[config.mk]
export PLATFORM = ihp-sg13g2
export DESIGN_NAME = instr_fetch
export DESIGN_NICKNAME = d
export VERILOG_FILES = /design/src/rtl/ifetch_pkg.sv /design/src/rtl/fetch_fifo.sv /design/src/rtl/instr_fetch.sv
export SDC_FILE = /design/constraint.sdc
export NUM_CORES = 1
export LEC_CHECK = 0
export ABC_CLOCK_PERIOD_IN_PS = 1300
export BUFFER_PORTS_ARGS = -buffer_cell sg13g2_buf_1
export CORE_AREA = 24 24 87 90
export CTS_BUF_LIST = sg13g2_buf_8
export CTS_CLUSTER_SIZE = 8
export DETAILED_ROUTE_END_ITERATION = 16
export DIE_AREA = 0 0 111 114
export PLACE_DENSITY_LB_ADDON = 0.15
export SYNTH_ARGS = -nofsm -noshare
export SYNTH_HDL_FRONTEND = slang
export SYNTH_SLANG_ARGS = --single-unit
[constraint.sdc]
create_clock -name clk -period 1.3 [get_ports clk]
set_input_delay 0.26 -clock clk [delete_from_list [all_inputs] [get_ports clk]]
set_output_delay 0.26 -clock clk [all_outputs]
set_load 0.1 [all_outputs]
[src/rtl/ifetch_pkg.sv]
// ifetch_pkg: shared types and default widths for the instruction fetch unit
package ifetch_pkg;

    localparam int IF_ADDR_W = 2;
    localparam int IF_DATA_W = 2;

    typedef enum logic [1:0] {
        IDLE  = 2'd0,
        FETCH = 2'd1,
        DONE  = 2'd2
    } state_t;

    typedef struct packed {
        logic [IF_ADDR_W-1:0] pc;
        logic [IF_DATA_W-1:0] data;
    } entry_t;

endpackage

[src/rtl/fetch_fifo.sv]
// fetch_fifo: 2-entry queue of {pc, data} words with flush
module fetch_fifo #(
    parameter int W = 4
) (
    input  logic         clk,
    input  logic         rst,
    input  logic         push,
    input  logic         pop,
    input  logic         flush,
    input  logic [W-1:0] wdata,
    output logic [W-1:0] rdata,
    output logic [1:0]   count,
    output logic         full,
    output logic         empty
);

    logic [W-1:0] mem_q [2];
    logic         wr_q, rd_q;
    logic [1:0]   cnt_q, cnt_d;
    logic         do_push, do_pop;

    assign empty   = cnt_q == 2'd0;
    assign full    = cnt_q == 2'd2;
    assign count   = cnt_q;
    assign rdata   = mem_q[rd_q];
    assign do_pop  = pop && !empty;
    assign do_push = push && (!full || do_pop);
    assign cnt_d   = cnt_q + {1'b0, do_push} - {1'b0, do_pop};

    // Storage and pointers; flush drops every queued entry at once
    always_ff @(posedge clk or posedge rst) begin
        if (rst) begin
            mem_q[0] <= '0;
            mem_q[1] <= '0;
            wr_q     <= 1'b0;
            rd_q     <= 1'b0;
            cnt_q    <= 2'd0;
        end else if (flush) begin
            wr_q     <= 1'b0;
            rd_q     <= 1'b0;
            cnt_q    <= 2'd0;
        end else begin
            if (do_push) begin
                mem_q[wr_q] <= wdata;
                wr_q        <= ~wr_q;
            end
            if (do_pop) rd_q <= ~rd_q;
            cnt_q <= cnt_d;
        end
    end

endmodule

[src/rtl/instr_fetch.sv]
// instr_fetch: PC/FSM front end feeding a 2-entry fetch queue; IFETCH_WRAP_EN wraps PC at end of memory
import ifetch_pkg::*;

module instr_fetch #(
    parameter int ADDR_W = IF_ADDR_W,
    parameter int DATA_W = IF_DATA_W
) (
    input  logic              clk,
    input  logic              rst,
    input  logic              start,
    input  logic              stop,
    input  logic              redirect_valid,
    input  logic [ADDR_W-1:0] redirect_addr,
    output logic [ADDR_W-1:0] mem_addr,
    input  logic [DATA_W-1:0] mem_data,
    output logic              out_valid,
    input  logic              out_ready,
    output logic [DATA_W-1:0] out_data,
    output logic [ADDR_W-1:0] out_pc,
    output logic              busy,
    output logic              done
);

    state_t                   state_q, state_d;
    logic [ADDR_W-1:0]        pc_q, pc_d;
    logic                     push, pop, full, empty;
    logic [1:0]               count;
    logic [ADDR_W+DATA_W-1:0] head;

    // Redirect owns the cycle: no pop, no push, queue flushed
    assign pop       = !empty && out_ready && !redirect_valid;
    assign push      = (state_q == FETCH) && !redirect_valid && !stop && (!full || pop);
    assign mem_addr  = pc_q;
    assign out_valid = !empty;
    assign out_pc    = head[ADDR_W+DATA_W-1:DATA_W];
    assign out_data  = head[DATA_W-1:0];
    assign busy      = state_q == FETCH;
    assign done      = state_q == DONE;

    fetch_fifo #(.W(ADDR_W + DATA_W)) u_fifo (
        .clk   (clk),
        .rst   (rst),
        .push  (push),
        .pop   (pop),
        .flush (redirect_valid),
        .wdata ({pc_q, mem_data}),
        .rdata (head),
        .count (count),
        .full  (full),
        .empty (empty)
    );

    // Next state and PC: redirect first, then start/stop/advance
    always_comb begin
        state_d = state_q;
        pc_d    = pc_q;
        if (redirect_valid) begin
            state_d = FETCH;
            pc_d    = redirect_addr;
        end else begin
            case (state_q)
                IDLE: if (start) begin
                    state_d = FETCH;
                    pc_d    = '0;
                end
                FETCH: if (stop) begin
                    state_d = IDLE;
                end else if (push) begin
`ifdef IFETCH_WRAP_EN
                    pc_d = pc_q + ADDR_W'(1);
`else
                    if (&pc_q) state_d = DONE;
                    else       pc_d    = pc_q + ADDR_W'(1);
`endif
                end
                default: ;
            endcase
        end
    end

    // State and PC registers
    always_ff @(posedge clk or posedge rst) begin
        if (rst) begin
            state_q <= IDLE;
            pc_q    <= '0;
        end else begin
            state_q <= state_d;
            pc_q    <= pc_d;
        end
    end

    // The queue's full flag and occupancy must always agree
    a_full_count: assert property (@(posedge clk) disable iff (rst) full == (count == 2'd2));

endmodule

# Word-level counts from Yosys, hierarchy flattened
# Cells that the tools add are included.
[op_classes] magnitude_cmp=3 addsub=3 reduce_logical=23 n_bitwise=5 n_eq_ne=9 muxes=23
[ops] cell="$mux W2" n=11
[ops] cell="$mux W4" n=4
[ops] cell="$ne A3 B3 Y1 const B" n=3
[ops] cell="$bwmux W8" n=1
[ops] cell="$logic_and A1 B1 Y1" n=8
[ops] cell="$ne A4 B3 Y1 const B" n=2
[ops] cell="$pmux W2 S2" n=2
[ops] cell="$reduce_and A5 Y1" n=1
[ops] cell="$demux W4 S1" n=1
[ops] cell="$eq A2 B2 Y1 const B" n=2
[ops] cell="$ge A2 B2 Y1 const B" n=2
[ops] cell="$logic_not A1 Y1" n=4
[ops] cell="$logic_not A2 Y1" n=2
[ops] cell="$mux W1" n=4
[ops] cell="$not A1 Y2" n=2
[ops] cell="$reduce_and A2 Y1" n=2
[ops] cell="$reduce_and A4 Y1" n=1
[ops] cell="$reduce_bool A2 Y1" n=2
[ops] cell="$ne A3 B2 Y1 const B" n=1
[ops] cell="$not A1 Y1" n=3
[ops] cell="$reduce_bool A3 Y1" n=1
[ops] cell="$add A2 B1 Y2" n=1
[ops] cell="$add A2 B1 Y2 const B" n=1
[ops] cell="$eq A2 B1 Y1 const B" n=1
[ops] cell="3 further kinds" n=4
[totals] input_bits=10 reg_bits=16 wordCells=73 out_inout_bits=9

# Logic depth before layout (Yosys ltp)
# Gate-level depths: netlist (run 1).
[depth] ltp_word=10 mapped_depth=7 ltp_nobuf=5

# Cells and area by module
# A second synthesis (run 1) with hierarchy kept.
[unflattened] cells_unflattened=90 hier_area_um2=1554.9
[by_module_without_submodules] mod="fetch_fifo" cells_each=49 instances=1 area_per_inst_um2=1036.0 seq_area_each_um2=587.9
[by_module_without_submodules] mod="instr_fetch" cells_each=41 instances=1 area_per_inst_um2=518.9 seq_area_each_um2=196.0

# Worst setup path before layout (run 1)
# No wires, ideal clock.
[synth_path] path_type="register to register" start="register pc_q[1], in the netlist mem_addr[1]" end="register pc_q[0], in the netlist mem_addr[0]" stages_incl_launch_ff=6 period_less_slack_ns=1.151 required_ns=1.173 setup_ns=0.127 arrival_time_ns=1.024 path_slack_ns=0.149 path_buffers=0 cell_sequence="dfrbpq_1 nand2_1 o21ai_1 or2_2 o21ai_1 mux2_1"
[synth_via] elab_chain_cells=3
[synth_rtl] item="from (decl)" line_no="instr_fetch.sv:25" text="logic [ADDR_W-1:0] pc_q, pc_d;"
[synth_rtl] item="from (signal assigned)" line_no="instr_fetch.sv:88" text="pc_q <= pc_d;"
[synth_rtl] item="$reduce_and A2 Y1" line_no="instr_fetch.sv:72" text="if (&pc_q) state_d = DONE;"
[synth_rtl] item="$ne A3 B3 Y1 (no line)"
[synth_rtl] item="$reduce_and A5 Y1 (no line)"
# No other way between the ends.
# A chain may end at the register's enable or synchronous reset.

# Worst setup path after layout (run 1)
[layout_path] start="register state_q[1]" end="register pc_q[0], in the netlist mem_addr[0]"
[layout_via] elab_chain_cells=6 elab_cells_between_ends=13 classes_between="eq/ne (5); mux (2); reduce/logical (6)"
[layout_rtl] item="from (decl)" line_no="instr_fetch.sv:24" text="state_t state_q, state_d;"
[layout_rtl] item="from (signal assigned)" line_no="instr_fetch.sv:87" text="state_q <= state_d;"
[layout_rtl] item="$eq A2 B1 Y1" line_no="instr_fetch.sv:32, instr_fetch.sv:61"
[layout_rtl] item="$logic_and A1 B1 Y1 (3 in a row)" line_no="instr_fetch.sv:32" text="assign push = (state_q == FETCH) && !redirect_valid && !stop && (!full || pop);"
[layout_rtl] item="$ne A3 B2 Y1 (no line)"
[layout_rtl] item="$reduce_and A5 Y1 (no line)"
# Several ways; a longest one is shown, not always the timed one.

==> results of run 1 <==
-- metrics by stage --
stage	area (um2)	power [W]	utilization
global placement	1680	0.00152	0.442
CTS	1800	0.00194	0.473
floorplan	1530	0.00140	-
finish	1800	0.00192	0.473
global route	1800	0.00201	0.473
detailed placement	1680	0.00152	0.442
-- power groups by stage --
stage,combinational (W),clock (W),sequential [W]
5_1_grt,0.000613,0.000447,0.000948
4_1_cts,0.000586,0.000421,0.000934
3_5_place_dp,0.000584,0,0.000939
3_3_place_gp,0.000580,0,0.000938
6_report,0.000577,0.000412,0.000932
2_1_floorplan,0.000426,0,0.000979
-- metal layers --
metal	GRT usage	up-vias	wire, um
Metal1	-	340	-
Metal2	0.0902	250	1520
Metal3	0.0463	4	1070
Metal4	0	0	21
Metal5	0	-	0
-- final timing paths --
kind	startpoint	to	slack (ns)	cells after the start
worst max-delay path	state_q[1]$_DFFE_PP0P_	mem_addr[0]$_DFFE_PP0P_	0.13	5
worst min-delay path	u_fifo.mem_q[0]$_DFFE_PP0P_	u_fifo.mem_q[0]$_DFFE_PP0P_	0.32	1
worst max register to register	state_q[1]$_DFFE_PP0P_	mem_addr[0]$_DFFE_PP0P_	0.13	5
worst min register to register	u_fifo.mem_q[0]$_DFFE_PP0P_	u_fifo.mem_q[0]$_DFFE_PP0P_	0.32	1
max in group asynchronous	rst	mem_addr[1]$_DFFE_PP0P_	0.67	3
min in group asynchronous	rst	u_fifo.count[0]$_DFF_PP0_	0.42	2
-- critical path, cell delays in order (launching register included) --
cell	delay [ns]
dfrbpq_1	0.21
nand2b_2	0.15
or3_1	0.15
a21o_2	0.16
o21ai_1	0.18
mux2_1	0.20
-- logic make-up after synthesis --
family | Yosys count
AO/OA/AOI/OAI | 11
buffers and inverters | 7
multiplexers | 15
XOR/XNOR | 4
AND/OR/NAND/NOR | 28
flip-flops | 16
-- layout make-up --
type | instances | area, um2 | area share
clock buffers | 5 | 118 | 0.0655
flip-flops and latches | 16 | 784 | 0.435
multi-input cells | 58 | 693 | 0.385
repair buffers | 23 | 183 | 0.102
inverters | 4 | 21.8 | 0.0121
-- cells in the final DEF, fill, tap and decap left out --
cell type   n
inv_1       4
dfrbpq_1   16
buf_8       5
a21o_1      2
o21ai_1     3
a21o_2      1
nor2_2      1
xnor2_1     3
buf_2       9
or2_2       1
nor2b_1     4
mux2_1     15
nand2_1     3
or3_1       1
nand2b_2    1
nor2_1      8
and3_1      1
a21oi_1     5
or2_1       2
buf_1      14
nand2b_1    1
xor2_1      1
and2_1      1
nor3_1      4
-- flip-flops by register name, indices dropped and copies added, names as in the netlist --
signal / cells
state_q: 2
u_fifo.rd_q: 1
u_fifo.wr_q: 1
u_fifo.count: 2
u_fifo.mem_q: 8
mem_addr: 2
==> impl_metrics.py, run 1 <==
metrics = {
    "layout": {
        "diodes": 0,
        "drive_above_1_share": 0.170,
        "fillCellCount": 238,
        "nets": 118,
        "finalNonFillerCells": 106,
        "area_growth_pct": 17.3,
    },
    "synth": {
        "syn_area_mm2": 0.00153,
        "yosys.area_share.simple": 0.163,
        "synth_cell_types": 23,
        "synth_top_area_share": 0.511,
        "yosys.area.top_type": "dfrbpq_1",
        "ys_warn_count": 1,
        "synth_comb_area_leader": "multiplexers",
        "syn_inst": 81,
        "synth_seq_cells": 16,
        "synth_xor_xnor_area_share": 0.0378,
        "ys_seq_area_frac": 0.511,
        "synth_compound_area_frac": 0.0733,
        "synthesis.nets": 91,
        "synth.area.mux_share": 0.177,
        "syn_avg_cell_area_um2": 19.0,
        "ys_top_cells_by_area": "dfrbpq_1, mux2_1, nor2_1",
        "synthFlopType": "dfrbpq_1",
        "yosysMostFrequentCell": "dfrbpq_1",
        "netlist_top_cells_count": "dfrbpq_1, mux2_1, nor2_1",
    },
    "floorplan": {
        "initial_core_util": 0.404,
        "die_area_mm2": 0.0127,
        "die_h_um": 114,
        "core_mm2": 0.00380,
        "tap-cell-count": 0,
        "die-width_um": 111,
        "num_io_pins": 19,
        "rows": 16,
    },
    "placement": {
        "place_ws_ns": 0.126,
        "dp_hpwl_um": 2060,
        "finalWeightedCongestion": 0.485,
        "io_buffers": 18,
        "dp_cells": 101,
    },
    "clocking": {
        "clock_path_buffers": 2,
        "cts_sinks": 16,
        "cts-root-buf": "buf_8",
        "clkTransAtPathRegs_ns": 0.02,
        "cts_buffers": 5,
        "cts_hold_buf": 0,
        "post_cts_resized": 0,
        "cts_setup_buffers": 0,
        "htreeDepth": 2,
        "clk_latency_ns": 0.14,
        "cts_tree": "built",
    },
    "sta": {
        "fin_skew_ns": 0.00106,
        "hold_viol": 0,
        "timing.final.crit_share": 0.903,
        "rsz0062_at_grt": "no",
        "slew_viol_final": 0,
        "fmax_ghz": 0.852,
        "period_minus_slack_ns": 1.17,
        "worst_slew_pin_slew_ns": 0.217,
        "drv_fanout": 0,
        "holdWs_ns": 0.317,
        "worst_slack_ns": 0.127,
        "setup-tns-final_ns": 0,
        "setup_viol": 0,
        "max-slew-margin-rel": 0.913,
    },
    "route": {
        "ant_nets": 0,
        "wl_um": 2600,
        "wl_per_cell_um": 24.6,
        "via_per_inst": 5.60,
        "detailedRoute.firstPassIterationCount": 3,
        "first_iter_violations": 21,
        "via_count": 594,
        "drcViolationCount": 0,
    },
    "pwr": {
        "p_switching_w": 0.000589,
        "seqPwrFrac": 0.485,
        "power_leakage_nw": 133,
        "peakVddDrop_v": 0.00579,
        "clkPwrFrac": 0.214,
        "powerDensity_mw_per_mm2": 1070,
        "power.share.switching": 0.307,
        "p_comb_frac": 0.300,
        "p_int_w": 0.00133,
    },
    "global_routing": {
        "overflow": 0,
        "first_global_vias": 657,
        "grt_pass1_wl_um": 4280,
        "grt_usage": 0.0326,
        "grt_max_degree": 8,
        "antenna_found_initial": 0,
    },
    "worst_setup_path": {
        "required_ns": 1.32,
        "start_kind": "register",
        "crit_type": "reg2reg",
        "end_kind": "register",
        "arrival_ns": 1.19,
        "crit_fanout": 6,
    },
    "job": {
        "max-cap-violations": 0,
    },
    "outcome": {
        "outcome": "completed",
    },
    "min_path": {
        "hp-class": "reg2reg",
    },
}
No activity file was read; power rests on OpenSTA's default activity.
==> inputs of run 2 (changes only) <==
--- a/config.mk
+++ b/config.mk
@@ -5,7 +5,7 @@
 export SDC_FILE = /design/constraint.sdc
 export NUM_CORES = 1
 export LEC_CHECK = 0
-export ABC_CLOCK_PERIOD_IN_PS = 1300
+export ABC_CLOCK_PERIOD_IN_PS = 1100
 export BUFFER_PORTS_ARGS = -buffer_cell sg13g2_buf_1
 export CORE_AREA = 24 24 87 90
 export CTS_BUF_LIST = sg13g2_buf_8
==> constraint.sdc (replaced) <==
create_clock -name clk -period 1.1 [get_ports clk]
set_input_delay 0.22 -clock clk [delete_from_list [all_inputs] [get_ports clk]]
set_output_delay 0.22 -clock clk [all_outputs]
set_load 0.1 [all_outputs]
==> run 2 against run 1 <==
Clock power increased by 23%. Critical path depth is the same. Sequential share of layout area fell by 2.6 points. Setup slack got worse by 0.071 ns. Final area increased by 7.1%. Critical path type unchanged.
==> impl_metrics.py, run 2 (same netlist as run 1, synthesis figures left out) <==
metrics = {
    "layout": {
        "nets": 127,
        "mostFrequentLayoutCells": "buf_1, mux2_1, dfrbpq_1",
        "design_area_mm2": 0.00193,
        "largest_reg_flops": 8,
        "largest_register": "u_fifo.mem_q",
        "final_common_cell": "buf_1",
        "drive_above_1_share": 0.186,
        "diodes": 0,
        "finalNonFillerCells": 118,
        "area_growth_pct": 25.5,
    },
    "floorplan": {
        "rows": 16,
        "tap-cell-count": 0,
        "num_io_pins": 19,
        "die_area_mm2": 0.0127,
        "die-width_um": 111,
        "die_h_um": 114,
        "core_mm2": 0.00380,
        "initial_core_util": 0.404,
    },
    "worst_setup_path": {
        "required_ns": 1.12,
        "max_stage_delay_ns": 0.19,
        "start_kind": "register",
        "cp.buffers_inverters": 0,
        "cp_top_family": "compound AO/OA/AOI/OAI gates",
        "critical_path.slowest_cell": "mux2_1",
        "arrival_ns": 1.06,
        "crit_fanout": 4,
        "crit_type": "reg2reg",
        "path_cells": "nand2b_2 > or3_1 > a21o_2 > o21ai_1 > mux2_1",
        "end_kind": "register",
    },
    "clocking": {
        "cts_tree": "built",
        "clock_path_buffers": 2,
        "cts_hold_buf": 0,
        "cts-root-buf": "buf_8",
        "clk_latency_ns": 0.14,
        "cts_sinks": 16,
        "clkTransAtPathRegs_ns": 0.03,
        "cts_buffers": 5,
        "htreeDepth": 2,
    },
    "sta": {
        "fin_skew_ns": 0.00320,
        "slew_viol_final": 0,
        "setup_viol": 0,
        "hold_viol": 0,
        "fmax_ghz": 0.958,
        "drv_fanout": 0,
        "rsz0062_at_grt": "yes",
        "worst_slew_pin_slew_ns": 0.217,
        "timing.final.crit_share": 0.949,
        "max-slew-margin-rel": 0.914,
        "period_minus_slack_ns": 1.04,
    },
    "global_routing": {
        "grt_usage": 0.0321,
        "grt_pass1_wl_um": 4150,
        "overflow": 0,
        "grt_max_degree": 9,
        "antenna_found_initial": 0,
        "first_global_vias": 677,
    },
    "pwr": {
        "power_leakage_nw": 128,
        "finalPower_w": 0.00235,
        "powerDensity_mw_per_mm2": 1220,
        "peakVddDrop_v": 0.00488,
    },
    "route": {
        "first_iter_violations": 36,
        "ant_nets": 0,
        "wl_um": 2620,
        "detailedRoute.firstPassIterationCount": 4,
        "via_count": 641,
        "metal4_length_um": 41,
        "via_per_inst": 5.43,
        "wl_metal2_um": 1290,
        "wl_per_cell_um": 22.2,
        "wl_metal3_um": 1290,
        "drcViolationCount": 0,
    },
    "outcome": {
        "outcome": "completed",
    },
    "placement": {
        "finalWeightedCongestion": 0.500,
        "io_buffers": 18,
        "dp_cells": 107,
        "postPlaceCellArea_mm2": 0.00177,
        "dp_hpwl_um": 2040,
    },
    "min_path": {
        "hp-class": "in2reg",
    },
    "job": {
        "max-cap-violations": 0,
    },
}
-- run 2: cell types whose count changed in the layout (fill, tap and decap cells not counted), sizes merged --
cell	previous run	this run
inv	4	7
buf	28	37
-- run 2: power breakdown --
group	switching (W)	total, W	internal, W
clock	0.000166	0.000508	0.000342
combinational	0.000477	0.000746	0.000269
sequential	0.0000720	0.00110	0.00102
total	0.000715	0.00235	0.00163
-- run 2: final timing paths --
| check | startpoint | end | slack [ns] | cells after the start |
|---|---|---|---|---|
| max reg2reg | state_q[1]$_DFFE_PP0P_ | mem_addr[1]$_DFFE_PP0P_ | 0.06 | 5 |
| max | state_q[1]$_DFFE_PP0P_ | mem_addr[1]$_DFFE_PP0P_ | 0.06 | 5 |
| min in group asynchronous | rst | u_fifo.mem_q[0]$_DFFE_PP0P_ | 0.39 | 2 |
| max in group asynchronous | rst | mem_addr[1]$_DFFE_PP0P_ | 0.50 | 3 |
| min reg2reg | u_fifo.mem_q[5]$_DFFE_PP0P_ | u_fifo.mem_q[5]$_DFFE_PP0P_ | 0.32 | 1 |
| min | mem_data[0] | u_fifo.mem_q[0]$_DFFE_PP0P_ | 0.29 | 2 |
-- run 2: final cells by class --
cell class | count | area, um2
fillers | 227 | 1880
repair buffers | 32 | 288
clock inverters | 3 | 16.3
flip-flops and latches | 16 | 789
multi-input cells | 58 | 693
clock buffers | 5 | 118
inverters | 4 | 21.8
-- run 2: worst reg2reg max path: cells and delay by family, from the launching register on --
kind | cells | stage delay (ns)
flops | 1 | 0.18
mux | 1 | 0.19
compound gates | 2 | 0.32
simple gates | 2 | 0.24
-- run 2: per-layer routing --
metal	vias up	GRT usage	share of wire
Metal1	360	-	-
Metal2	269	0.0756	0.49
Metal3	12	0.0554	0.49
Metal4	0	0	0.016
Metal5	-	0	0
-- run 2: what timing repair did --
action / 4_1_cts / 5_1_grt
endpoints found under the hold margin: 0 / 0
setup buffers: 0 / 3
setup endpoints to repair: 0 / 3
resized for setup: 0 / 0
-- run 2: per-stage QoR --
step                 util  worst slack [ns]  TNS (ns)  hold slack [ns]
floorplan               -          -0.00431  -0.00852            0.287
finish              0.507            0.0559         0            0.287
detailed placement  0.466            0.0176         0            0.309
CTS                 0.501            0.0409         0            0.279
global route        0.507          -0.00555   -0.0103            0.284
global placement    0.466            0.0124         0            0.310
==> inputs of run 3 (changes only) <==
==> constraint.sdc (replaced) <==
create_clock -name clk -period 1.1 [get_ports clk]
set_input_delay 0.22 -clock clk [delete_from_list [all_inputs] [get_ports clk]]
set_output_delay 0.22 -clock clk [all_outputs]
set_load 0.01 [all_outputs]
==> run 3 against run 2 <==
Clock power is 1% higher. Via count is 1.1% higher. Setup slack worse by 0.021 ns. First-iteration DRC count is 2.8% lower. Utilization is 1.1 points lower. Largest cell class unchanged.
==> impl_metrics.py, run 3 (same netlist as run 1, synthesis figures left out) <==
metrics = {
    "global_routing": {
        "overflow": 0,
        "antenna_found_initial": 0,
        "grt_pass1_wl_um": 4360,
        "grt_usage": 0.0326,
        "grt_max_degree": 9,
        "first_global_vias": 722,
    },
    "sta": {
        "timing.final.crit_share": 0.968,
        "fin_skew_ns": 0.000477,
        "drv_fanout": 0,
        "slew_viol_final": 0,
        "period_minus_slack_ns": 1.06,
        "worst_slew_pin_slew_ns": 0.222,
        "rsz0062_at_grt": "yes",
        "setup_viol": 0,
        "fmax_ghz": 0.939,
        "hold_viol": 0,
        "worst_slack_ns": 0.0352,
        "max-slew-margin-rel": 0.911,
    },
    "pwr": {
        "p_switching_w": 0.000393,
        "power.share.switching": 0.200,
        "peakVddDrop_v": 0.00467,
        "finalPower_w": 0.00197,
        "seqPwrFrac": 0.545,
        "clkPwrFrac": 0.262,
        "powerDensity_mw_per_mm2": 1050,
        "power_leakage_nw": 130,
        "p_comb_frac": 0.194,
        "p_int_w": 0.00158,
    },
    "clocking": {
        "clk_latency_ns": 0.14,
        "cts_buffers": 5,
        "cts_sinks": 16,
        "cts_tree": "built",
        "clock_path_buffers": 2,
        "cts-root-buf": "buf_8",
        "clkTransAtPathRegs_ns": 0.02,
        "htreeDepth": 2,
    },
    "worst_setup_path": {
        "max_stage_delay_ns": 0.20,
        "crit_fanout": 4,
        "critical_path.slowest_cell": "mux2_1",
        "path_cells": "nand2b_2 > or3_1 > a21o_2 > o21ai_1 > mux2_1",
        "arrival_ns": 1.08,
        "start_kind": "register",
        "required_ns": 1.12,
        "crit_type": "reg2reg",
        "end_kind": "register",
        "r2r_end": "mem_addr[0]$_DFFE_PP0P_",
        "reg2reg_from": "state_q[1]$_DFFE_PP0P_",
        "reg2reg_slack_ns": 0.04,
        "reg2reg_depth": 5,
    },
    "layout": {
        "final_common_cell": "buf_1",
        "diodes": 0,
        "area_growth_pct": 22.7,
        "drive_above_1_share": 0.0917,
        "nets": 129,
        "largest_reg_flops": 8,
        "mostFrequentLayoutCells": "buf_1, mux2_1, dfrbpq_1",
        "largest_register": "u_fifo.mem_q",
    },
    "job": {
        "max-cap-violations": 0,
    },
    "floorplan": {
        "tap-cell-count": 0,
        "die_h_um": 114,
        "num_io_pins": 19,
        "die-width_um": 111,
        "rows": 16,
        "initial_core_util": 0.404,
        "die_area_mm2": 0.0127,
        "core_mm2": 0.00380,
    },
    "min_path": {
        "hold_start": "mem_data[0]",
        "hold-path-cell-count": 2,
        "worstHoldEndpoint": "u_fifo.mem_q[4]$_DFFE_PP0P_",
        "hp-class": "in2reg",
    },
    "route": {
        "drcViolationCount": 0,
        "wl_per_cell_um": 22.4,
        "ant_nets": 0,
        "detailedRoute.firstPassIterationCount": 4,
        "via_count": 648,
        "first_iter_violations": 35,
        "wl_um": 2690,
        "via_per_inst": 5.40,
    },
    "placement": {
        "dp_hpwl_um": 2080,
        "finalWeightedCongestion": 0.500,
        "io_buffers": 18,
        "place_ws_ns": 0.00646,
    },
    "outcome": {
        "outcome": "completed",
    },
}
## run 3: cell count changes in the layout (fill, tap and decap cells not counted), sizes merged
cell,change
buf,+2
## run 3: stage by stage
step	utilization	instances	TNS [ns]	area, um2	hold slack, ns
after detailed placement	0.454	109	0	1730	0.310
after global placement	0.454	109	0	1730	0.308
final	0.495	120	0	1880	0.287
after global routing	0.495	120	-0.0466	1880	0.290
after floorplan	-	81	-0.00540	1540	0.287
after CTS	0.490	117	0	1860	0.279
## run 3: power by group through the flow
| stage | Clock [W] | Sequential (W) | Combinational [W] |
|---|---|---|---|
| 2_1_floorplan | 0 | 0.00109 | 0.000247 |
| 3_3_place_gp | 0 | 0.00108 | 0.000379 |
| 3_5_place_dp | 0 | 0.00108 | 0.000384 |
| 4_1_cts | 0.000527 | 0.00108 | 0.000386 |
| 5_1_grt | 0.000559 | 0.00109 | 0.000429 |
| 6_report | 0.000515 | 0.00107 | 0.000382 |
## run 3: per-layer routing
layer   up-vias  part of all wire  wire length, um  global-route usage
Metal4        0            0.0082               22                   0
Metal1      362                 -                -                   -
Metal2      284              0.49             1310              0.0733
Metal3        2              0.50             1350              0.0588
Metal5        -                 0                0                   0
## run 3: final cells by class
cell class                      count  area, um2
Multi-Input combinational cell     58        693
Fill cell                         229       1920
Timing Repair Buffer               34        249
Clock inverter                      3       16.3
Sequential cell                    16        786
Inverter                            4       21.8
Clock buffer                        5        118
## run 3: timing repair
action                                  in CTS  in global routing
resized for setup                            0                  0
hold buffers                                 0                  0
setup buffers                                0                  3
endpoints found under the setup margin       0                  2
## run 3: worst max-delay path, delay by kind of cell (launching register included)
kind | cells | cell delay, ns
flip-flops | 1 | 0.18
AND/OR/NAND/NOR | 2 | 0.24
multiplexers | 1 | 0.20
AO/OA/AOI/OAI | 2 | 0.33
## run 3: worst max path at each step
stage                                      start                       to  slack [ns]  cells after the start
after floorplan           state_q[1]$_DFFE_PP0P_  mem_addr[0]$_DFFE_PP0P_      -0.003                      6
after global placement            redirect_valid  mem_addr[1]$_DFFE_PP0P_       0.002                      5
after detailed placement          redirect_valid  mem_addr[0]$_DFFE_PP0P_       0.006                      5
after CTS                 state_q[1]$_DFFE_PP0P_  mem_addr[0]$_DFFE_PP0P_        0.03                      5
after global routing      state_q[1]$_DFFE_PP0P_  mem_addr[0]$_DFFE_PP0P_       -0.03                      5
final                     state_q[1]$_DFFE_PP0P_  mem_addr[0]$_DFFE_PP0P_        0.04                      5
